$ cat src/rtl/ppu_pkg.sv
// Shared PPU definitions: DMA and PPU phase enums, OAM geometry constants and
// the small helpers used by the OAM DMA controller and its port-A multiplexer.
package ppu_pkg;

  typedef enum logic [1:0] {
    DMA_IDLE,
    DMA_START,
    DMA_XFER
  } dma_state_t;

  // Position within one byte slot of a transfer.
  typedef enum logic [1:0] {
    SLOT_REQ,    // issue the source read
    SLOT_WAIT,   // waiting for src_valid
    SLOT_WRITE,  // captured byte goes to OAM this cycle
    SLOT_HOLD    // pad the slot out to its minimum length
  } dma_slot_t;

  typedef enum logic [1:0] {
    PHASE_HBLANK,
    PHASE_VBLANK,
    PHASE_OAM_SCAN,
    PHASE_DRAW
  } ppu_phase_t;

  localparam int unsigned OAM_BYTES        = 160;
  localparam logic [7:0]  ECHO_PAGE_BASE   = 8'hE0;
  localparam logic [7:0]  ECHO_PAGE_OFFSET = 8'h20;
  localparam logic [7:0]  OAM_ADDR_LIMIT   = 8'hA0;

  // PPU phases during which OAM belongs to the PPU.
  function automatic logic phase_uses_oam(ppu_phase_t phase);
    return (phase == PHASE_OAM_SCAN) || (phase == PHASE_DRAW);
  endfunction

  // Single definition of when the CPU loses OAM port A.
  function automatic logic oam_port_blocked(logic dma_active, logic ppu_oam_busy);
    return dma_active | ppu_oam_busy;
  endfunction

  // Pages E0..FF alias work RAM (echo region).
  function automatic logic [7:0] dma_src_page(logic [7:0] page);
    return (page >= ECHO_PAGE_BASE) ? 8'(page - ECHO_PAGE_OFFSET) : page;
  endfunction

endpackage

$ cat src/rtl/oam_dma_ctrl_port_mux.sv
// oam_port_mux: combinational OAM port-A selection between the DMA engine and
// the CPU, with read masking while the CPU is blocked.
//  dma_active/dma_addr/dma_d/dma_we : DMA side (owns the port while active)
//  cpu_oam_addr/d_wr/cpu_oam_write  : CPU side; cpu_oam_q is its read data
//  ppu_oam_busy                     : PPU scan/draw in progress
//  oam_addr/oam_d/oam_we/oam_q      : OAM port A
module oam_port_mux
  import ppu_pkg::*;
(
  input  logic       dma_active,
  input  logic       ppu_oam_busy,
  input  logic [7:0] dma_addr,
  input  logic [7:0] dma_d,
  input  logic       dma_we,
  input  logic [7:0] cpu_oam_addr,
  input  logic [7:0] d_wr,
  input  logic       cpu_oam_write,
  output logic [7:0] cpu_oam_q,
  output logic [7:0] oam_addr,
  output logic [7:0] oam_d,
  output logic       oam_we,
  input  logic [7:0] oam_q
);

  logic blocked;
  logic cpu_in_range;

  always_comb begin
    blocked      = oam_port_blocked(dma_active, ppu_oam_busy);
    cpu_in_range = cpu_oam_addr < OAM_ADDR_LIMIT;

    if (dma_active) begin
      oam_addr = dma_addr;
      oam_d    = dma_d;
      oam_we   = dma_we;
    end else begin
      oam_addr = cpu_oam_addr;
      oam_d    = d_wr;
      oam_we   = cpu_oam_write & ~blocked & cpu_in_range;
    end

    if (blocked)
      cpu_oam_q = '1;
    else if (!cpu_in_range)
      cpu_oam_q = '0;
    else
      cpu_oam_q = oam_q;
  end

endmodule

$ cat src/rtl/oam_dma_ctrl.sv
// oam_dma_ctrl: OAM DMA engine plus OAM port-A arbiter.
// A write to the DMA register copies NUM_BYTES bytes from {page,8'h00} on the
// system bus into OAM 0..NUM_BYTES-1, one byte per CYCLES_PER_BYTE-cycle slot.
//  clk, rst (async, active-low)
//  dma_reg_write/d_wr/dma_reg_q     : DMA register write strobe, data, readback
//  cpu_oam_addr/cpu_oam_write/cpu_oam_q : CPU OAM access
//  ppu_oam_busy                     : PPU owns OAM (scan/draw)
//  oam_addr/oam_d/oam_we/oam_q      : OAM port A
//  src_addr/src_req/src_q/src_valid : system-bus read channel
//  dma_active                       : transfer in progress
module oam_dma_ctrl
  import ppu_pkg::*;
#(
  parameter int unsigned NUM_BYTES       = OAM_BYTES,
  parameter int unsigned CYCLES_PER_BYTE = 4,
  parameter int unsigned START_DELAY     = 4
) (
  input  logic        clk,
  input  logic        rst,
  input  logic        dma_reg_write,
  input  logic [7:0]  d_wr,
  output logic [7:0]  dma_reg_q,
  input  logic [7:0]  cpu_oam_addr,
  input  logic        cpu_oam_write,
  output logic [7:0]  cpu_oam_q,
  input  logic        ppu_oam_busy,
  output logic [7:0]  oam_addr,
  output logic [7:0]  oam_d,
  output logic        oam_we,
  input  logic [7:0]  oam_q,
  output logic [15:0] src_addr,
  output logic        src_req,
  input  logic [7:0]  src_q,
  input  logic        src_valid,
  output logic        dma_active
);

  localparam int unsigned SLOT_W = (CYCLES_PER_BYTE > 1) ? $clog2(CYCLES_PER_BYTE) : 1;
  localparam int unsigned DLY_W  = (START_DELAY > 1) ? $clog2(START_DELAY) : 1;
  localparam logic [SLOT_W-1:0] SLOT_LAST = SLOT_W'(CYCLES_PER_BYTE - 1);
  localparam logic [DLY_W-1:0]  DLY_LAST  = DLY_W'(START_DELAY - 1);
  localparam logic [7:0]        BYTE_LAST = 8'(NUM_BYTES - 1);

  dma_state_t        state_q, state_d;
  dma_slot_t         slot_q, slot_d;
  logic [SLOT_W-1:0] slot_cnt_q, slot_cnt_d, slot_cnt_inc;
  logic [DLY_W-1:0]  dly_q, dly_d;
  logic [7:0]        byte_q, byte_d;
  logic [7:0]        page_q, page_d;
  logic [7:0]        page_raw_q, page_raw_d;
  logic [7:0]        data_q, data_d;
  logic              slot_min_done;
  logic              dma_we;

  always_ff @(posedge clk or negedge rst) begin
    if (!rst) begin
      state_q    <= DMA_IDLE;
      slot_q     <= SLOT_REQ;
      slot_cnt_q <= '0;
      dly_q      <= '0;
      byte_q     <= '0;
      page_q     <= '0;
      page_raw_q <= '1;
      data_q     <= '0;
    end else begin
      state_q    <= state_d;
      slot_q     <= slot_d;
      slot_cnt_q <= slot_cnt_d;
      dly_q      <= dly_d;
      byte_q     <= byte_d;
      page_q     <= page_d;
      page_raw_q <= page_raw_d;
      data_q     <= data_d;
    end
  end

  // slot_cnt saturates at SLOT_LAST, so slot_min_done marks every cycle from
  // the last one of the nominal slot onward; a stalled slot ends right after
  // its write, a normal one at the nominal boundary.
  always_comb begin
    state_d       = state_q;
    slot_d        = slot_q;
    slot_cnt_d    = slot_cnt_q;
    dly_d         = dly_q;
    byte_d        = byte_q;
    page_d        = page_q;
    page_raw_d    = page_raw_q;
    data_d        = data_q;
    slot_min_done = (slot_cnt_q == SLOT_LAST);
    slot_cnt_inc  = slot_min_done ? slot_cnt_q : slot_cnt_q + 1'b1;

    if (dma_reg_write) begin
      // Fresh start or restart: any in-flight slot is dropped.
      page_raw_d = d_wr;
      page_d     = dma_src_page(d_wr);
      state_d    = DMA_START;
      dly_d      = '0;
      slot_d     = SLOT_REQ;
      slot_cnt_d = '0;
      byte_d     = '0;
    end else begin
      unique case (state_q)
        DMA_IDLE: ;
        DMA_START: begin
          if (dly_q == DLY_LAST) begin
            state_d    = DMA_XFER;
            slot_d     = SLOT_REQ;
            slot_cnt_d = '0;
            byte_d     = '0;
          end else begin
            dly_d = dly_q + 1'b1;
          end
        end
        DMA_XFER: begin
          unique case (slot_q)
            SLOT_REQ: begin
              slot_d     = SLOT_WAIT;
              slot_cnt_d = slot_cnt_inc;
            end
            SLOT_WAIT: begin
              slot_cnt_d = slot_cnt_inc;
              if (src_valid) begin
                data_d = src_q;
                slot_d = SLOT_WRITE;
              end
            end
            SLOT_WRITE, SLOT_HOLD: begin
              if (slot_q == SLOT_WRITE && byte_q == BYTE_LAST) begin
                state_d    = DMA_IDLE;
                slot_d     = SLOT_REQ;
                slot_cnt_d = '0;
                byte_d     = '0;
              end else if (slot_min_done) begin
                slot_d     = SLOT_REQ;
                slot_cnt_d = '0;
                byte_d     = byte_q + 8'd1;
              end else begin
                slot_d     = SLOT_HOLD;
                slot_cnt_d = slot_cnt_inc;
              end
            end
            default: slot_d = SLOT_REQ;
          endcase
        end
        default: state_d = DMA_IDLE;
      endcase
    end
  end

  always_comb begin
    dma_active = (state_q != DMA_IDLE);
    src_req    = (state_q == DMA_XFER) && (slot_q == SLOT_REQ) && !dma_reg_write;
    dma_we     = (state_q == DMA_XFER) && (slot_q == SLOT_WRITE) && !dma_reg_write;
    src_addr   = {page_q, byte_q};
    dma_reg_q  = page_raw_q;
  end

  oam_port_mux u_port_mux (
    .dma_active   (dma_active),
    .ppu_oam_busy (ppu_oam_busy),
    .dma_addr     (byte_q),
    .dma_d        (data_q),
    .dma_we       (dma_we),
    .cpu_oam_addr (cpu_oam_addr),
    .d_wr         (d_wr),
    .cpu_oam_write(cpu_oam_write),
    .cpu_oam_q    (cpu_oam_q),
    .oam_addr     (oam_addr),
    .oam_d        (oam_d),
    .oam_we       (oam_we),
    .oam_q        (oam_q)
  );

endmodule

$ cat config.mk
export PLATFORM = asap7
export DESIGN_NAME = oam_dma_ctrl
export DESIGN_NICKNAME = d
export VERILOG_FILES = /design/src/rtl/ppu_pkg.sv /design/src/rtl/oam_dma_ctrl_port_mux.sv /design/src/rtl/oam_dma_ctrl.sv
export SDC_FILE = /design/constraint.sdc
export NUM_CORES = 1
export LEC_CHECK = 0
export BUFFER_PORTS_ARGS = -buffer_cell BUFx2_ASAP7_75t_R
export CORE_UTILIZATION = 52
export CORNER = TC
export CTS_CLUSTER_SIZE = 8
export DETAILED_ROUTE_END_ITERATION = 10
export GPL_ROUTABILITY_DRIVEN = 1
export PLACE_DENSITY = 0.82
export SYNTH_ARGS = -nofsm -noshare
export SYNTH_HDL_FRONTEND = slang
export SYNTH_SLANG_ARGS = --single-unit
$ cat constraint.sdc
# times in ps, capacitances in fF
create_clock -name clk -period 360 [get_ports clk]
set_input_delay 72 -clock clk [delete_from_list [all_inputs] [get_ports clk]]
set_output_delay 72 -clock clk [all_outputs]
set_load 2 [all_outputs]
$ cat asap7_excerpts/config.mk
# Excerpt of asap7/config.mk
# A value set with ?= is a default, which the design's own settings replace.
export DONT_USE_CELLS          = *x1p*_ASAP7* *xp*_ASAP7*
export DONT_USE_CELLS          += SDF* ICG*
export PLACE_DENSITY ?= 0.60
export MIN_ROUTING_LAYER       ?= M2
export MIN_CLK_ROUTING_LAYER   ?= M4
export MAX_ROUTING_LAYER       ?= M7
$ cat asap7_excerpts/tech.lef
# Excerpt of asap7/lef/asap7_tech_1x_201209.lef
LAYER M2
  TYPE ROUTING ;
  DIRECTION HORIZONTAL ;
  WIDTH 0.018 ;
  PITCH 0.045 0.036 ;
END M2
LAYER M3
  TYPE ROUTING ;
  DIRECTION VERTICAL ;
  PITCH 0.036 ;
  WIDTH 0.018 ;
END M3
LAYER M4
  TYPE ROUTING ;
  DIRECTION HORIZONTAL ;
  PITCH 0.048 ;
  WIDTH 0.024 ;
END M4
LAYER M5
  TYPE ROUTING ;
  DIRECTION VERTICAL ;
  PITCH 0.048 ;
  WIDTH 0.024 ;
END M5
LAYER M6
  TYPE ROUTING ;
  DIRECTION HORIZONTAL ;
  PITCH 0.064 ;
  WIDTH 0.032 ;
END M6
LAYER M7
  TYPE ROUTING ;
  DIRECTION VERTICAL ;
  PITCH 0.064 ;
  WIDTH 0.032 ;
  TYPE ROUTING ;
  DIRECTION VERTICAL ;
END M7
# Excerpt of asap7/lef/asap7sc7p5t_28_R_1x_220121a.lef
SITE asap7sc7p5t
  CLASS CORE ;
  SIZE 0.054 BY 0.270 ;
END asap7sc7p5t
$ cat asap7_excerpts/setRC.tcl
# Excerpt of asap7/setRC.tcl
# Resistance in kohm and capacitance in fF, per um of wire. Final timing uses extracted values instead.
set_layer_rc -layer M2 -resistance 4.62311E-02 -capacitance 1.84542E-01
set_layer_rc -layer M3 -resistance 3.63251E-02 -capacitance 1.53955E-01
set_layer_rc -layer M4 -resistance 2.03083E-02 -capacitance 1.89434E-01
set_layer_rc -layer M5 -resistance 1.93005E-02 -capacitance 1.71593E-01
set_layer_rc -layer M6 -resistance 1.18619E-02 -capacitance 1.76146E-01
set_layer_rc -layer M7 -resistance 1.25311E-02 -capacitance 1.47030E-01
set_wire_rc -signal -resistance 3.23151E-02 -capacitance 1.73323E-01
set_wire_rc -clock -resistance 5.13971E-02 -capacitance 1.44549E-01
$ cat asap7_excerpts/cells.lib
/* Excerpt of the cell library that the flow read, with its values unchanged. Cells: for some kinds
   of gate, the type with the most total area after synthesis (run 1). It also covers part of the
   worst setup path after synthesis (run 1). Delay tables are given for some arcs of that path, cut
   to the rows and columns near its slews and loads. Units and nominal conditions, the same in each
   file, are given once. Everything else is left out. */
/* asap7/lib/NLDM/asap7sc7p5t_AO_RVT_TT_nldm_211120.lib.gz */
library (asap7sc7p5t_AO_RVT_TT_nldm_211120) {
  delay_model : table_lookup;
  capacitive_load_unit (1,ff);
  leakage_power_unit : "1pW";
  time_unit : "1ps";
  voltage_unit : "1V";
  nom_temperature : 25;
  nom_voltage : 0.7;
  operating_conditions (PVT_0P7V_25C) {
    process : 1;
    temperature : 25;
    voltage : 0.7;
  }
  cell (AO21x1_ASAP7_75t_R) {
    area : 0.08748;
    leakage_power () {
      value : 121.333;
    }
    pin (Y) {
      direction : output;
      function : "(A1 * A2) + (B)";
    }
    pin (A1) {
      direction : input;
      capacitance : 0.556025;
      rise_capacitance : 0.556025;
      fall_capacitance : 0.547479;
    }
    pin (A2) {
      direction : input;
      capacitance : 0.57002;
      rise_capacitance : 0.57002;
      fall_capacitance : 0.56961;
    }
    pin (B) {
      direction : input;
      capacitance : 0.570737;
      rise_capacitance : 0.56451;
      fall_capacitance : 0.570737;
    }
  }
}
/* asap7/lib/NLDM/asap7sc7p5t_INVBUF_RVT_TT_nldm_220122.lib.gz */
library (asap7sc7p5t_INVBUF_RVT_TT_nldm_211120) {
  lu_table_template (delay_template_7x7_x1) {
    variable_1 : input_net_transition;
    variable_2 : total_output_net_capacitance;
  }
  cell (BUFx2_ASAP7_75t_R) {
    area : 0.0729;
    pin (Y) {
      direction : output;
      function : "A";
      timing () {
        related_pin : "A";
        timing_sense : positive_unate;
        timing_type : combinational;
        cell_rise (delay_template_7x7_x1) {
          index_1 ("20, 40, 80");
          index_2 ("2.88, 5.76, 11.52, 23.04");
          values ( \
            "25.515, 31.5351, 43.0399, 65.9169", \
            "31.04, 37.1229, 48.6769, 71.4952", \
            "38.488, 44.615, 56.2311, 79.1033" \
          );
        }
      }
    }
    pin (A) {
      direction : input;
      capacitance : 0.534279;
      rise_capacitance : 0.534279;
      fall_capacitance : 0.53423;
    }
  }
  cell (BUFx6f_ASAP7_75t_R) {
    area : 0.1458;
    pin (Y) {
      direction : output;
      function : "A";
      timing () {
        related_pin : "A";
        timing_sense : positive_unate;
        timing_type : combinational;
        cell_fall (delay_template_7x7_x1) {
          index_1 ("5, 10");
          index_2 ("2.88, 5.76, 11.52");
          values ( \
            "15.8558, 18.1043, 21.8641", \
            "17.6858, 19.9362, 23.7036" \
          );
        }
      }
    }
    pin (A) {
      direction : input;
      capacitance : 1.20287;
      rise_capacitance : 1.20169;
      fall_capacitance : 1.20287;
    }
  }
  cell (INVx2_ASAP7_75t_R) {
    area : 0.05832;
    pin (Y) {
      direction : output;
      function : "!A";
      timing () {
        related_pin : "A";
        timing_sense : negative_unate;
        timing_type : combinational;
        cell_rise (delay_template_7x7_x1) {
          index_1 ("10, 20");
          index_2 ("1.44, 2.88");
          values ( \
            "8.27935, 11.1874", \
            "11.0707, 14.8192" \
          );
        }
      }
    }
    pin (A) {
      direction : input;
      capacitance : 1.19281;
      rise_capacitance : 1.19281;
      fall_capacitance : 1.19161;
    }
  }
}
/* asap7/lib/NLDM/asap7sc7p5t_OA_RVT_TT_nldm_211120.lib.gz */
library (asap7sc7p5t_OA_RVT_TT_nldm_211120) {
  cell (OAI21x1_ASAP7_75t_R) {
    area : 0.11664;
    leakage_power () {
      value : 140.085;
    }
    pin (Y) {
      direction : output;
      function : "(!A1 * !A2) + (!B)";
    }
    pin (A1) {
      direction : input;
      capacitance : 1.1124;
      rise_capacitance : 1.1124;
      fall_capacitance : 1.09705;
    }
    pin (A2) {
      direction : input;
      capacitance : 0.952497;
      rise_capacitance : 0.952497;
      fall_capacitance : 0.952422;
    }
    pin (B) {
      direction : input;
      capacitance : 1.25069;
      rise_capacitance : 1.24855;
      fall_capacitance : 1.25069;
    }
  }
}
/* asap7/lib/NLDM/asap7sc7p5t_SEQ_RVT_TT_nldm_220123.lib */
library (asap7sc7p5t_SEQ_RVT_TT_nldm_220123) {
  cell (DFFASRHQNx1_ASAP7_75t_R) {
    area : 0.37908;
    leakage_power () {
      value : 288.555;
    }
    pin (QN) {
      direction : output;
      function : "IQN";
    }
    pin (CLK) {
      direction : input;
      capacitance : 0.462899;
      rise_capacitance : 0.462899;
      fall_capacitance : 0.461096;
    }
    pin (D) {
      direction : input;
      capacitance : 0.561679;
      rise_capacitance : 0.561679;
      fall_capacitance : 0.558755;
    }
    pin (RESETN) {
      direction : input;
      capacitance : 0.73979;
      rise_capacitance : 0.73979;
      fall_capacitance : 0.737324;
    }
    pin (SETN) {
      direction : input;
      capacitance : 1.07945;
      rise_capacitance : 1.07724;
      fall_capacitance : 1.07945;
    }
    ff (IQN,IQNN) {
      clear : "!SETN";
      clocked_on : "CLK";
      next_state : "!D";
      preset : "!RESETN";
    }
  }
}
/* asap7/lib/NLDM/asap7sc7p5t_SIMPLE_RVT_TT_nldm_211120.lib.gz */
library (asap7sc7p5t_SIMPLE_RVT_TT_nldm_211120) {
  lu_table_template (delay_template_7x7_x1) {
    variable_1 : input_net_transition;
    variable_2 : total_output_net_capacitance;
  }
  cell (AND3x1_ASAP7_75t_R) {
    area : 0.08748;
    pin (Y) {
      direction : output;
      function : "(A * B * C)";
      timing () {
        related_pin : "C";
        timing_sense : positive_unate;
        timing_type : combinational;
        cell_rise (delay_template_7x7_x1) {
          index_1 ("10, 20, 40");
          index_2 ("1.44, 2.88, 5.76");
          values ( \
            "28.0267, 34.4878, 46.3021", \
            "29.7683, 36.2138, 48.0218", \
            "32.7618, 39.3041, 51.1692" \
          );
        }
      }
    }
    pin (A) {
      direction : input;
      capacitance : 0.589755;
      rise_capacitance : 0.589102;
      fall_capacitance : 0.589755;
    }
    pin (B) {
      direction : input;
      capacitance : 0.553015;
      rise_capacitance : 0.553015;
      fall_capacitance : 0.541101;
    }
    pin (C) {
      direction : input;
      capacitance : 0.55229;
      rise_capacitance : 0.55229;
      fall_capacitance : 0.539277;
    }
  }
  cell (NOR2x1_ASAP7_75t_R) {
    area : 0.08748;
    leakage_power () {
      value : 82.0628;
    }
    pin (Y) {
      direction : output;
      function : "(!A * !B)";
    }
    pin (A) {
      direction : input;
      capacitance : 1.00136;
      rise_capacitance : 0.963743;
      fall_capacitance : 1.00136;
    }
    pin (B) {
      direction : input;
      capacitance : 1.01718;
      rise_capacitance : 1.01718;
      fall_capacitance : 1.01471;
    }
  }
}
== Word-level counts from Yosys, hierarchy flattened ==
Index checks and enable logic that the tools add are counted.
W data, S select, Z words.
Operators by class
  bitwise logic cells: 5
  multiplexer cells: 33
  shifts and indexed selects: 0
  order comparisons: 2
  reductions and logical operators: 19
  divide/modulo/power cells: 0
  equal/unequal tests: 15
  $add $sub $neg: 4
  multipliers: 0
Operators by type and width (count)
  $mux W8: 10
  $mux W2: 16
  $pmux W8 S2: 1
  $pmux W2 S2: 3
  $pmux W2 S3: 2
  $reduce_and A4 Y1: 3
  $eq A2 B2 Y1 const B: 5
  $add A8 B1 Y8 const B: 1
  $eq A8 B8 Y1 const B: 1
  $ge A8 B8 Y1 const B: 1
  $lt A8 B8 Y1 const B: 1
  $ne A4 B4 Y1 const B: 2
  $sub A8 B6 Y8 const B: 1
  $ne A3 B3 Y1 const B: 2
  $logic_and A1 B1 Y1: 5
  $add A2 B1 Y2 const B: 2
  $eq A2 B1 Y1 const B: 2
  $logic_not A2 Y1: 2
  $ne A2 B2 Y1 const B: 2
  $reduce_and A2 Y1: 2
  $reduce_bool A2 Y1: 2
  $reduce_or A2 Y1: 2
  $ne A3 B2 Y1 const B: 1
  $reduce_and A3 Y1: 1
  6 further kinds: 8
Storage, ports and cells
  bits in latches: 0
  bits in writable memories: 0
  input bits: 38
  output and inout port bits: 51
  memories kept: 0
  register bits: 40
  memory bits (read-only): 0
  word-level logic and storage cells: 86

== Depth between registers and ports, before layout ==
Gate-level depths: netlist (run 1).
  depth in word-level cells: 7
  depth in mapped cells: 8

== Modules after synthesis ==
From an unflattened synthesis (run 1), not the netlist that was laid out.
Unflattened totals
  cells, all modules: 250
  area total of the unflattened synthesis: 33.913 um^2
By module, submodules not included
  oam_dma_ctrl: instances 1, seq. area each 15.163 um^2, cells an instance 202, area an instance 29.262 um^2
  oam_port_mux: instances 1, seq. area each 0.000 um^2, cells an instance 48, area an instance 4.651 um^2

== Worst setup path after synthesis (run 1) ==
Ideal clock, no wire load.
  path type: input-to-output
  start point: input dma_reg_write
  end point: output src_req
  buffers on the path: 2
  path slack: 78.2 ps
  data required time: 288.0 ps
  cell stages on the path: 5
  arrival: 209.8 ps
  cells stage by stage: BUFx6f -> INVx2 -> AND3x1 -> BUFx2 -> AND3x1
Between the ends
  cells in the longest elaborated chain, start to end: 2
Ends and longest elaborated chain
  from (decl): line oam_dma_ctrl.sv:20  | input logic dma_reg_write,
  $logic_not A1 Y1: line oam_dma_ctrl.sv:152  | src_req = (state_q == DMA_XFER) && (slot_q == SLOT_REQ) && !dma_reg_write;
  $logic_and A1 B1 Y1: line oam_dma_ctrl.sv:152
  to (decl): line oam_dma_ctrl.sv:32  | output logic src_req,
No other way between the ends.

== Worst setup path in the final report (run 1) ==
  start point: register state_q[0]
  end point: output cpu_oam_q[1]
Between the ends
  cells in the longest elaborated chain, start to end: 3
Ends and longest elaborated chain
  from (decl): line oam_dma_ctrl.sv:44  | dma_state_t state_q, state_d;
  from (signal assigned): line oam_dma_ctrl.sv:66  | state_q <= state_d;
  $reduce_bool A2 Y1: line oam_dma_ctrl.sv:151  | dma_active = (state_q != DMA_IDLE);
  $or A1 B1 Y1: line ppu_pkg.sv:38  | return dma_active | ppu_oam_busy;
  $mux W8: line oam_dma_ctrl_port_mux.sv:42  | if (blocked)
  to (decl): line oam_dma_ctrl.sv:25  | output logic [7:0] cpu_oam_q,
No other way between the ends.

== The excerpt's cells in the synthesized netlist (run 1) ==
Cells by type
  DFFASRHQNx1: count 40, area 15.163 um^2
  AO21x1: count 37, area 3.237 um^2
  OAI21x1: count 16, area 1.866 um^2
  NOR2x1: count 19, area 1.662 um^2
  AND3x1: count 16, area 1.400 um^2
  BUFx2: count 9, area 0.656 um^2
  BUFx6f: count 4, area 0.583 um^2
  INVx2: count 1, area 0.058 um^2
  other types (20): count 102, area 8.544 um^2
  all cells: count 244, area 33.170 um^2

== Slew, load and delay along the worst setup path after synthesis (run 1) ==
Ideal clock, no wire load.
Start of the path
  path type: input-to-output
  arrival at the input port: 72.0 ps
Arc by arc
  BUFx6f: pins A -> Y, edges fall -> fall, input transition 0.0 ps, fanout 10, load 7.77 fF, arc delay 17.6 ps
  INVx2: pins A -> Y, edges fall -> rise, input transition 13.5 ps, fanout 5, load 2.81 fF, arc delay 12.3 ps
  AND3x1: pins C -> Y, edges rise -> rise, input transition 15.4 ps, fanout 6, load 3.33 fF, arc delay 37.3 ps
  BUFx2: pins A -> Y, edges rise -> rise, input transition 35.2 ps, fanout 10, load 6.19 fF, arc delay 36.7 ps
  AND3x1: pins C -> Y, edges rise -> rise, input transition 31.1 ps, fanout 1, load 2.00 fF, arc delay 34.0 ps
At the end point
  arrival: 209.8 ps
  data required time: 288.0 ps
  path slack: 78.2 ps

==> summary.txt, run 1 <==
Power
  • Max VDD drop: 2490 µV
  • Switching power: 0.0000969 W
  • Seq pwr share: 41.5%
  • Logic pwr share: 31.5%
  • Overall Power: 0.000263 W
  • Sw Share: 36.8%
  • Pwr/cell area: 6120 nW/µm²
  • Static Leak: 32.8 nW
  • Clock power share: 27.0%
  • P_int: 0.000166 W

Worst setup path
  • Worst-path fanout max: 19
  • WS Path Type: reg2out
  • Worst path required time: 288 ps
  • Crit path capture type: output pin
  • Critical path, cell by cell: AND2x4 -> NAND2x1 -> AO21x1 -> BUFx2
  • CP Launch Type: register
  • Worst EP arrival: 276 ps
  • Critical Path Max Stage Delay: 87 ps
  • Slowest CP cell: DFFASRHQNx1

Layout
  • Commonest non-fill, non-tap cell in the layout: BUFx2
  • Multi-input logic area: 15.0 µm²
  • Antenna diodes: 0
  • Area grow syn2layout: 29.8%
  • Filler instances: 338
  • Fin util: 69.3%
  • Nets: 409
  • Ratio of cells with drive above 1 in the final layout: 33.6%
  • Register area: 15.2 µm²
  • Most frequent cells in the layout: BUFx2 (93), DFFASRHQNx1 (40), TIEHIx1 (40), AO21x1 (37), INVx1 (36)

Drt
  • DR vias/cell: 6.37
  • 1st-pass router iterations: 3
  • Final wirelength: 704 µm
  • Antenna Violating Nets Remaining: 0
  • Drt drc: 0
  • Iteration-0 DRC Markers: 53
  • Per-cell routed wire length: 1.64 µm
  • Vias post-DR: 2740

Run status
  • Status: finished clean

Synthesis
  • Syn_area_per_cell: 0.136 µm²
  • #FFs+latches synth: 40
  • YS warnings: 1
  • Yosys cell types: 28
  • Post-synthesis cell area: 33.2 µm²
  • Post-Syn Instances: 244
  • Sequential area share after synthesis: 45.7%

Global routing
  • Total gr overflow: 0
  • Vias in the first global route: 2621
  • First-pass GRT wire length: 1130 µm
  • Largest net degree at the start of global routing: 41
  • Total track usage: 8.79%

Floorplanning
  • FP Rows: 29
  • Die area: 99.7 µm²
  • I/O Pins: 89
  • Chip Height: 9.99 µm
  • Die width: 9.99 µm
  • Initial core utilization: 53.4%
  • CORE AREA: 62.2 µm²

Timing
  • Crit path time final: 348 ps
  • RSZ-0062 raised after global routing: false
  • Fin crit share: 96.6%
  • Worst rel slew slack: 39.9%
  • Worst Tran Pin Value: 192 ps
  • Hold Vio Cnt, Final: 0
  • Max Fclk: 2870 MHz
  • Pins over their slew limit: 0
  • TNS Setup: 0 ps
  • Final setup viols: 0
  • Clock Skew: 5.28 ps

Clock tree
  • Total CTS buffers: 5
  • Max Root-Sink Buffers: 2
  • Clock Root Buffer: BUFx2
  • CTS tree: built
  • Sink Count: 40
  • Worst skew pair latency: 54 ps
  • Hold_buf cts: 0
  • CTS clock-pin slew for the worst setup and hold paths: 39 ps
  • H-tree levels: 2

Hold path
  • Hold Path Class: in2reg

Placed design
  • DP Wirelength: 574 µm
  • Number of port buffers: 88
  • Placer Congestion: 0.525

Run
  • Max-Cap Viols: 0
==> path summary, 6_finish.rpt <==
| check | start | end | slack (ps) | cells past startpoint |
|---|---|---|---|---|
| max in group asynchronous | rst | dma_reg_q[5] | 228 | 1 |
| worst max-delay path | state_q[0] | cpu_oam_q[1] | 12 | 4 |
| min in group asynchronous | rst | page_q[7] | 46 | 1 |
| worst min-delay path | src_q[5] | data_q[5] | 30 | 2 |
| worst min register to register | page_q[6] | page_q[6] | 54 | 1 |
| worst max register to register | state_q[0] | byte_q[1] | 65 | 5 |
==> layout make-up <==
cell class / count / area share (%)
flip-flops and latches: 40 / 35.2
multi-input cells: 151 / 34.9
repair buffers: 94 / 16.1
inverters: 39 / 4.10
tie cells: 40 / 4.06
well taps: 58 / 3.93
clock buffers: 6 / 1.25
clock inverters: 2 / 0.406
==> cells by family (layout without fill, tap and decap cells) <==
logic type	count (synthesis)	after routing	share of synthesized area [%]
other	1	40	0.132
buffers and inverters	52	141	9.01
and+or+nand+nor	71	71	19.4
DFF	40	40	45.7
AOI/OAI and AO/OA	80	80	25.8
==> layer usage <==
| layer | wire length [µm] | GRT usage, % |
|---|---|---|
| M7 | 0 | 0 |
| M6 | 0 | 0 |
| M5 | 56 | 4.88 |
| M4 | 72 | 2.92 |
| M3 | 343 | 17.0 |
| M2 | 231 | 18.6 |
==> worst max-delay path, delay by kind of cell, from the launching register on <==
| family | cells | cell delay (ps) |
|---|---|---|
| simple gates | 2 | 86 |
| flops | 1 | 87 |
| compound gates | 1 | 25 |
| buf+inv | 1 | 21 |
==> cell usage after synthesis <==
| cell | count | share of area, % |
|---|---|---|
| AOI21x1 | 2 | 0.70 |
| AND2x2 | 3 | 0.79 |
| OA21x2 | 8 | 2.5 |
| AND3x1 | 16 | 4.2 |
| AND5x1 | 2 | 0.70 |
| BUFx2 | 9 | 2.0 |
| INVx1 | 37 | 4.9 |
| OA31x2 | 2 | 1.3 |
| AO32x1 | 6 | 2.1 |
| AND4x1 | 3 | 0.92 |
| NOR2x1 | 19 | 5.0 |
| INVx2 | 1 | 0.18 |
| OA211x2 | 2 | 0.70 |
| NOR2x2 | 1 | 0.44 |
| AOI22x1 | 4 | 1.8 |
| OR3x1 | 12 | 3.2 |
| AO221x1 | 2 | 0.88 |
| AO21x1 | 37 | 9.8 |
| NAND2x1 | 10 | 2.6 |
| TIEHIx1 | 1 | 0.13 |
| OR4x2 | 1 | 0.35 |
| BUFx6f | 4 | 1.8 |
| OR2x2 | 2 | 0.53 |
| OR4x1 | 2 | 0.62 |
| DFFASRHQNx1 | 40 | 46 |
| INVx3 | 1 | 0.22 |
| AO22x2 | 1 | 0.44 |
| OAI21x1 | 16 | 5.6 |
==> power by group through the flow <==
stage,sequential (W),clock [W],combinational (W)
after floorplan,0.000112,0,0.0000547
after global placement,0.000113,0,0.0000813
after detailed placement,0.000113,0,0.0000819
after CTS,0.000109,0.0000719,0.0000826
after global routing,0.000110,0.0000760,0.0000875
final,0.000109,0.0000710,0.0000830
==> state kept, by name (all words and copies together), names as in the netlist <==
signal	flops
dly_q	2
state_q	2
data_q	8
byte_q	8
slot_cnt_q	2
slot_q	2
page_q	8
dma_reg_q	8
==> repair_timing <==
item | CTS | global route
setup endpoints to repair | 18 | 8
gates resized for setup | 2 | 0
setup buffers | 0 | 1
==> metrics by stage <==
step	worst slack, ps	hold slack [ps]	cells	cell area (µm²)
after floorplan	78.2	45.3	283	34.9
after global placement	57.0	56.6	421	42.2
after detailed placement	51.6	57.0	421	42.2
after CTS	8.42	28.3	429	43.0
after global routing	0.451	24.4	430	43.1
final	12.1	29.8	430	43.1
Power figures use the tool's default switching activity.
==> run 2, diff against run 1 <==
==> constraint.sdc (replaced) <==
# times in ps, capacitances in fF
create_clock -name clk -period 360 [get_ports clk]
set_input_delay 54 -clock clk [delete_from_list [all_inputs] [get_ports clk]]
set_output_delay 54 -clock clk [all_outputs]
set_load 2 [all_outputs]
==> summary.txt, run 2 (synthesized netlist as in run 1, its figures left out) <==
Clock tree
  • Post-CTS Setup Bufs: 0 (unchanged)
  • CTS resizes: 0 (was 2)
  • CTS clock-pin slew for the worst setup and hold paths: 37 ps (was 39 ps)
  • Max Root-Sink Buffers: 2 (unchanged)
  • Clock Root Buffer: BUFx2 (unchanged)
  • H-tree levels: 2 (unchanged)
  • Sink Count: 40 (unchanged)
  • Total CTS buffers: 5 (unchanged)
  • Hold_buf cts: 0 (unchanged)
  • Worst skew pair latency: 54 ps (about the same)
  • CTS tree: built (unchanged)

Drt
  • Per-cell routed wire length: 1.65 µm (was 1.64 µm)
  • Vias post-DR: 2717 (was 2740)
  • DR vias/cell: 6.29 (was 6.37)
  • Drt drc: 0 (unchanged)
  • Final wirelength: 712 µm (was 704 µm)
  • 1st-pass router iterations: 4 (was 3)
  • Antenna Violating Nets Remaining: 0 (unchanged)
  • Iteration-0 DRC Markers: 92 (was 53)

Layout
  • Commonest non-fill, non-tap cell in the layout: BUFx2 (unchanged)
  • Nets: 411 (was 409)
  • Ratio of cells with drive above 1 in the final layout: 33.7% (was 33.6%)
  • Most frequent cells in the layout: BUFx2 (94), DFFASRHQNx1 (40), TIEHIx1 (40), INVx1 (37), AO21x1 (37) (was BUFx2 (93), DFFASRHQNx1 (40), TIEHIx1 (40), AO21x1 (37), INVx1 (36))
  • Antenna diodes: 0 (unchanged)
  • Area grow syn2layout: 30.3% (was 29.8%)
  • Fin util: 69.5% (was 69.3%)
  • Design area: 43.2 µm² (was 43.1 µm²)

Worst setup path
  • Crit path max-delay family: flip-flops (unchanged)
  • Critical path, cell by cell: BUFx3 -> INVx3 -> AND3x1 -> AO32x1 -> BUFx2 (was AND2x4 -> NAND2x1 -> AO21x1 -> BUFx2)
  • CP Launch Type: register (unchanged)
  • Worst-path fanout max: 11 (was 19)
  • Critical Path Max Stage Delay: 67 ps (was 87 ps)
  • WS Path Type: reg2out (unchanged)
  • Worst path required time: 306 ps (was 288 ps)
  • Slowest CP cell: DFFASRHQNx1 (unchanged)
  • Crit path capture type: output pin (unchanged)
  • Worst EP arrival: 271 ps (was 276 ps)
  • Buf/Inv on CP: 3 (was 1)

Run
  • Max-Cap Viols: 0 (unchanged)

Placed design
  • Placer Congestion: 0.519 (was 0.525)
  • Placed cell areas: 42.1 µm² (was 42.2 µm²)
  • DP Wirelength: 571 µm (was 574 µm)
  • Number of port buffers: 88 (unchanged)

Power
  • P_int: 0.000171 W (was 0.000166 W)
  • Max VDD drop: 2050 µV (was 2490 µV)
  • Static Leak: 33.2 nW (was 32.8 nW)
  • Sw Share: 35.6% (was 36.8%)
  • Switching power: 0.0000942 W (was 0.0000969 W)
  • Clock power share: 27.0% (about the same)
  • Seq pwr share: 41.0% (was 41.5%)
  • Pwr/cell area: 6130 nW/µm² (was 6120 nW/µm²)
  • Overall Power: 0.000265 W (was 0.000263 W)
  • Logic pwr share: 32.0% (was 31.5%)

Global routing
  • Vias in the first global route: 2498 (was 2621)
  • Largest net degree at the start of global routing: 41 (unchanged)
  • Total gr overflow: 0 (unchanged)
  • First-pass GRT wire length: 1140 µm (was 1130 µm)
  • Grt M2 use: 19.7% (was 18.6%)
  • Total track usage: 8.85% (was 8.79%)
  • GRT Max-Usage Layer: M2 (unchanged)
  • M4 Resource Use GR: 2.55% (was 2.92%)
  • GR Util M3: 16.6% (was 17.0%)

Timing
  • Crit path time final: 325 ps (was 348 ps)
  • Worst rel slew slack: 41.0% (was 39.9%)
  • Clock Skew: 5.42 ps (was 5.28 ps)
  • Worst Tran Pin Value: 189 ps (was 192 ps)
  • Fin crit share: 90.3% (was 96.6%)
  • Hold Vio Cnt, Final: 0 (unchanged)
  • RSZ-0062 raised after global routing: false (unchanged)
  • Final setup viols: 0 (unchanged)
  • TNS Setup: 0 ps (unchanged)
  • Pins over their slew limit: 0 (unchanged)
  • Max Fclk: 3080 MHz (was 2870 MHz)

Floorplanning
  • Initial core utilization: 53.4% (unchanged)
  • Die width: 9.99 µm (unchanged)
  • Die area: 99.7 µm² (unchanged)
  • FP Rows: 29 (unchanged)
  • I/O Pins: 89 (unchanged)
  • CORE AREA: 62.2 µm² (unchanged)
  • Chip Height: 9.99 µm (unchanged)

Run status
  • Status: finished clean (unchanged)

Hold path
  • Hold Path Class: in2reg (unchanged)
run 2: cell types whose count changed in the layout (fill, tap and decap cells not counted), sizes merged:
cell | previous run | this run
BUF | 100 | 103
INV | 41 | 40
run 2: per-layer routing:
metal	share of wire (%)	wire, µm	vias to the layer above
M5	8.6	61	0
M7	0	0	-
M4	11	80	72
M2	34	239	1375
M1	-	-	1047
M3	46	331	223
M6	0	0	0
run 2: worst reg2reg max path, stage delays in order, from the launching register on:
cell and delay [ps]:
DFFASRHQNx1 67, BUFx3 28, INVx3 13, AND3x1 54, AO22x2 53, AO221x1 28, AO32x1 25
run 2: area by class of cell:
| class | count | area, µm² |
|---|---|---|
| inverters | 39 | 1.75 |
| flip-flops and latches | 40 | 15.2 |
| fillers | 343 | 18.9 |
| clock buffers | 7 | 0.642 |
| well taps | 58 | 1.69 |
| repair buffers | 96 | 7.17 |
| tie cells | 40 | 1.75 |
| clock inverters | 1 | 0.0729 |
| multi-input cells | 151 | 15.0 |
run 2: path summary, 6_finish.rpt:
| path | start | end | slack [ps] | depth (start not counted) |
|---|---|---|---|---|
| max | state_q[1] | oam_we | 35 | 5 |
| min | src_q[5] | data_q[5] | 12 | 2 |
| max reg2reg | state_q[1] | byte_q[3] | 75 | 6 |
| min reg2reg | dma_reg_q[0] | dma_reg_q[0] | 55 | 1 |
| max in group asynchronous | rst | dma_reg_q[5] | 247 | 1 |
| min in group asynchronous | rst | page_q[7] | 32 | 1 |
run 2: metrics by stage:
step / hold WS (ps) / worst slack, ps / instances
detailed placement: 56.8 / 55.8 / 420
CTS: 12.0 / 2.59 / 428
global placement: 56.7 / 58.4 / 420
finish: 12.5 / 35.0 / 432
floorplan: 27.3 / 92.4 / 283
global route: 10.7 / 27.3 / 432
run 2: power by group through the flow:
stage          Sequential, W  Combinational [W]   Clock, W
4_1_cts             0.000111          0.0000799  0.0000720
3_3_place_gp        0.000114          0.0000792          0
5_1_grt             0.000109          0.0000891  0.0000752
6_report            0.000109          0.0000847  0.0000715
2_1_floorplan       0.000112          0.0000547          0
3_5_place_dp        0.000114          0.0000798          0
==> run 3, diff against run 2 <==
Settings changed: REMOVE_ABC_BUFFERS set to 1.
==> summary.txt, run 3 (synthesized netlist as in run 1, its figures left out) <==
Run status
  • Status: finished clean (unchanged)

Clock tree
  • Total CTS buffers: 5 (unchanged)
  • CTS tree: built (unchanged)
  • Max Root-Sink Buffers: 2 (unchanged)
  • Hold_buf cts: 0 (unchanged)
  • Clock Root Buffer: BUFx2 (unchanged)
  • Sink Count: 40 (unchanged)
  • Worst skew pair latency: 56 ps (was 54 ps)
  • CTS clock-pin slew for the worst setup and hold paths: 42 ps (was 37 ps)
  • H-tree levels: 2 (unchanged)

Drt
  • Drt drc: 0 (unchanged)
  • Vias post-DR: 2735 (was 2717)
  • Per-cell routed wire length: 1.66 µm (was 1.65 µm)
  • Final wirelength: 717 µm (was 712 µm)
  • 1st-pass router iterations: 3 (was 4)
  • DR vias/cell: 6.32 (was 6.29)
  • Antenna Violating Nets Remaining: 0 (unchanged)
  • Iteration-0 DRC Markers: 145 (was 92)

Timing
  • Worst rel slew slack: 51.8% (was 41.0%)
  • Worst Tran Pin Value: 154 ps (was 189 ps)
  • Hold Vio Cnt, Final: 0 (unchanged)
  • Fin Hold WS: 10.0 ps (was 12.5 ps)
  • Final setup viols: 0 (unchanged)
  • Crit path time final: 347 ps (was 325 ps)
  • Pins over their slew limit: 0 (unchanged)
  • Fin crit share: 96.5% (was 90.3%)
  • Max Fclk: 2880 MHz (was 3080 MHz)
  • TNS Setup: 0 ps (unchanged)
  • Clock Skew: 5.50 ps (was 5.42 ps)
  • Final WS setup: 12.7 ps (was 35.0 ps)

Layout
  • Commonest non-fill, non-tap cell in the layout: BUFx2 (unchanged)
  • Antenna diodes: 0 (unchanged)
  • Most frequent cells in the layout: BUFx2 (93), DFFASRHQNx1 (40), TIEHIx1 (40), INVx1 (37), AO21x1 (37) (was BUFx2 (94), DFFASRHQNx1 (40), TIEHIx1 (40), INVx1 (37), AO21x1 (37))
  • Multi-input logic area: 15.0 µm² (unchanged)
  • Register area: 15.2 µm² (unchanged)
  • Area grow syn2layout: 30.2% (was 30.3%)
  • Fin cells: 433 (was 432)
  • Nets: 412 (was 411)
  • Filler instances: 351 (was 343)
  • Ratio of cells with drive above 1 in the final layout: 33.9% (was 33.7%)

Worst setup path
  • Critical path, cell by cell: BUFx3 -> AND2x2 -> BUFx3 -> NOR2x1 -> AO21x1 -> BUFx2 (was BUFx3 -> INVx3 -> AND3x1 -> AO32x1 -> BUFx2)
  • Worst R2R Setup Slack: 69 ps (was 75 ps)
  • Crit path max-delay family: buffers and inverters (was flip-flops)
  • Critical Path Max Stage Delay: 71 ps (was 67 ps)
  • Worst-path fanout max: 16 (was 11)
  • Worst path required time: 306 ps (about the same)
  • CP Launch Type: register (unchanged)
  • Crit-path most repeated cell: BUFx3
  • Worst EP arrival: 293 ps (was 271 ps)
  • Slowest CP cell: DFFASRHQNx1 (unchanged)
  • WS Path Type: reg2out (unchanged)
  • Buf/Inv on CP: 3 (unchanged)
  • Crit path capture type: output pin (unchanged)

Floorplanning
  • Die width: 9.99 µm (unchanged)
  • I/O Pins: 89 (unchanged)
  • Die area: 99.7 µm² (unchanged)
  • Initial core utilization: 53.4% (unchanged)
  • FP Rows: 29 (unchanged)
  • CORE AREA: 62.2 µm² (unchanged)
  • Chip Height: 9.99 µm (unchanged)

Global routing
  • Total track usage: 8.89% (was 8.85%)
  • First-pass GRT wire length: 1140 µm (unchanged)
  • Total gr overflow: 0 (unchanged)
  • Largest net degree at the start of global routing: 32 (was 41)
  • Vias in the first global route: 2634 (was 2498)

Placed design
  • Placed Instances: 422 (was 420)
  • Placer Congestion: 0.542 (was 0.519)
  • DP Wirelength: 567 µm (was 571 µm)
  • Placement Setup Slack: 61.5 ps (was 55.8 ps)
  • Number of port buffers: 88 (unchanged)

Power
  • Max VDD drop: 1740 µV (was 2050 µV)
  • Static Leak: 33.0 nW (was 33.2 nW)
  • Pwr/cell area: 6040 nW/µm² (was 6130 nW/µm²)

Run
  • Max-Cap Viols: 0 (unchanged)

Hold path
  • Hold Path Class: in2reg (unchanged)
## run 3: cell types whose count changed in the layout (fill, tap and decap cells not counted)
cell,before,now
BUFx10,1,0
BUFx2,94,93
BUFx3,7,9
BUFx6f,1,0
INVx5,0,2
## run 3: worst paths after layout
check | startpoint | endpoint | cells after the start
worst min-delay path | src_q[2] | data_q[2] | 2
worst max register to register | state_q[1] | byte_q[3] | 6
worst min register to register | dma_reg_q[3] | dma_reg_q[3] | 1
min in group asynchronous | rst | byte_q[2] | 1
worst max-delay path | state_q[1] | oam_d[2] | 6
max in group asynchronous | rst | byte_q[4] | 2
## run 3: layout make-up
cell class / instances / share of cell area, %
Tie cell: 40 / 4.05
Timing Repair Buffer: 97 / 16.7
Clock buffer: 5 / 0.844
Inverter: 39 / 4.05
Clock inverter: 3 / 0.642
Multi-Input combinational cell: 151 / 34.7
Tap cell: 58 / 3.92
Sequential cell: 40 / 35.1
## run 3: power by group
group | switching (W) | internal (W) | total (W)
logic | 0.0000463 | 0.0000383 | 0.0000846
registers | 0.00000615 | 0.000102 | 0.000108
clock network | 0.0000487 | 0.0000190 | 0.0000677
total | 0.000101 | 0.000160 | 0.000261
## run 3: timing repair
action                                  in CTS  in global routing
gates resized for setup                      0                  0
endpoints found under the setup margin       8                  8
setup buffers                                2                  1
## run 3: through the flow
step                      total power [W]  instance area (µm²)  util (%)
after floorplan                  0.000161                 33.6         -
after global placement           0.000194                 42.3      68.0
after detailed placement         0.000195                 42.3      68.0
after CTS                        0.000262                 43.1      69.3
after global routing             0.000270                 43.2      69.5
final                            0.000261                 43.2      69.5
## run 3: per-layer routing
layer  routed length [µm]  part of all wire, %  track usage (%)
M4                     87                   12             3.29
M6                      0                    0                0
M2                    245                   34             18.6
M5                     52                  7.3             4.24
M3                    332                   46             17.6
M7                      0                    0                0
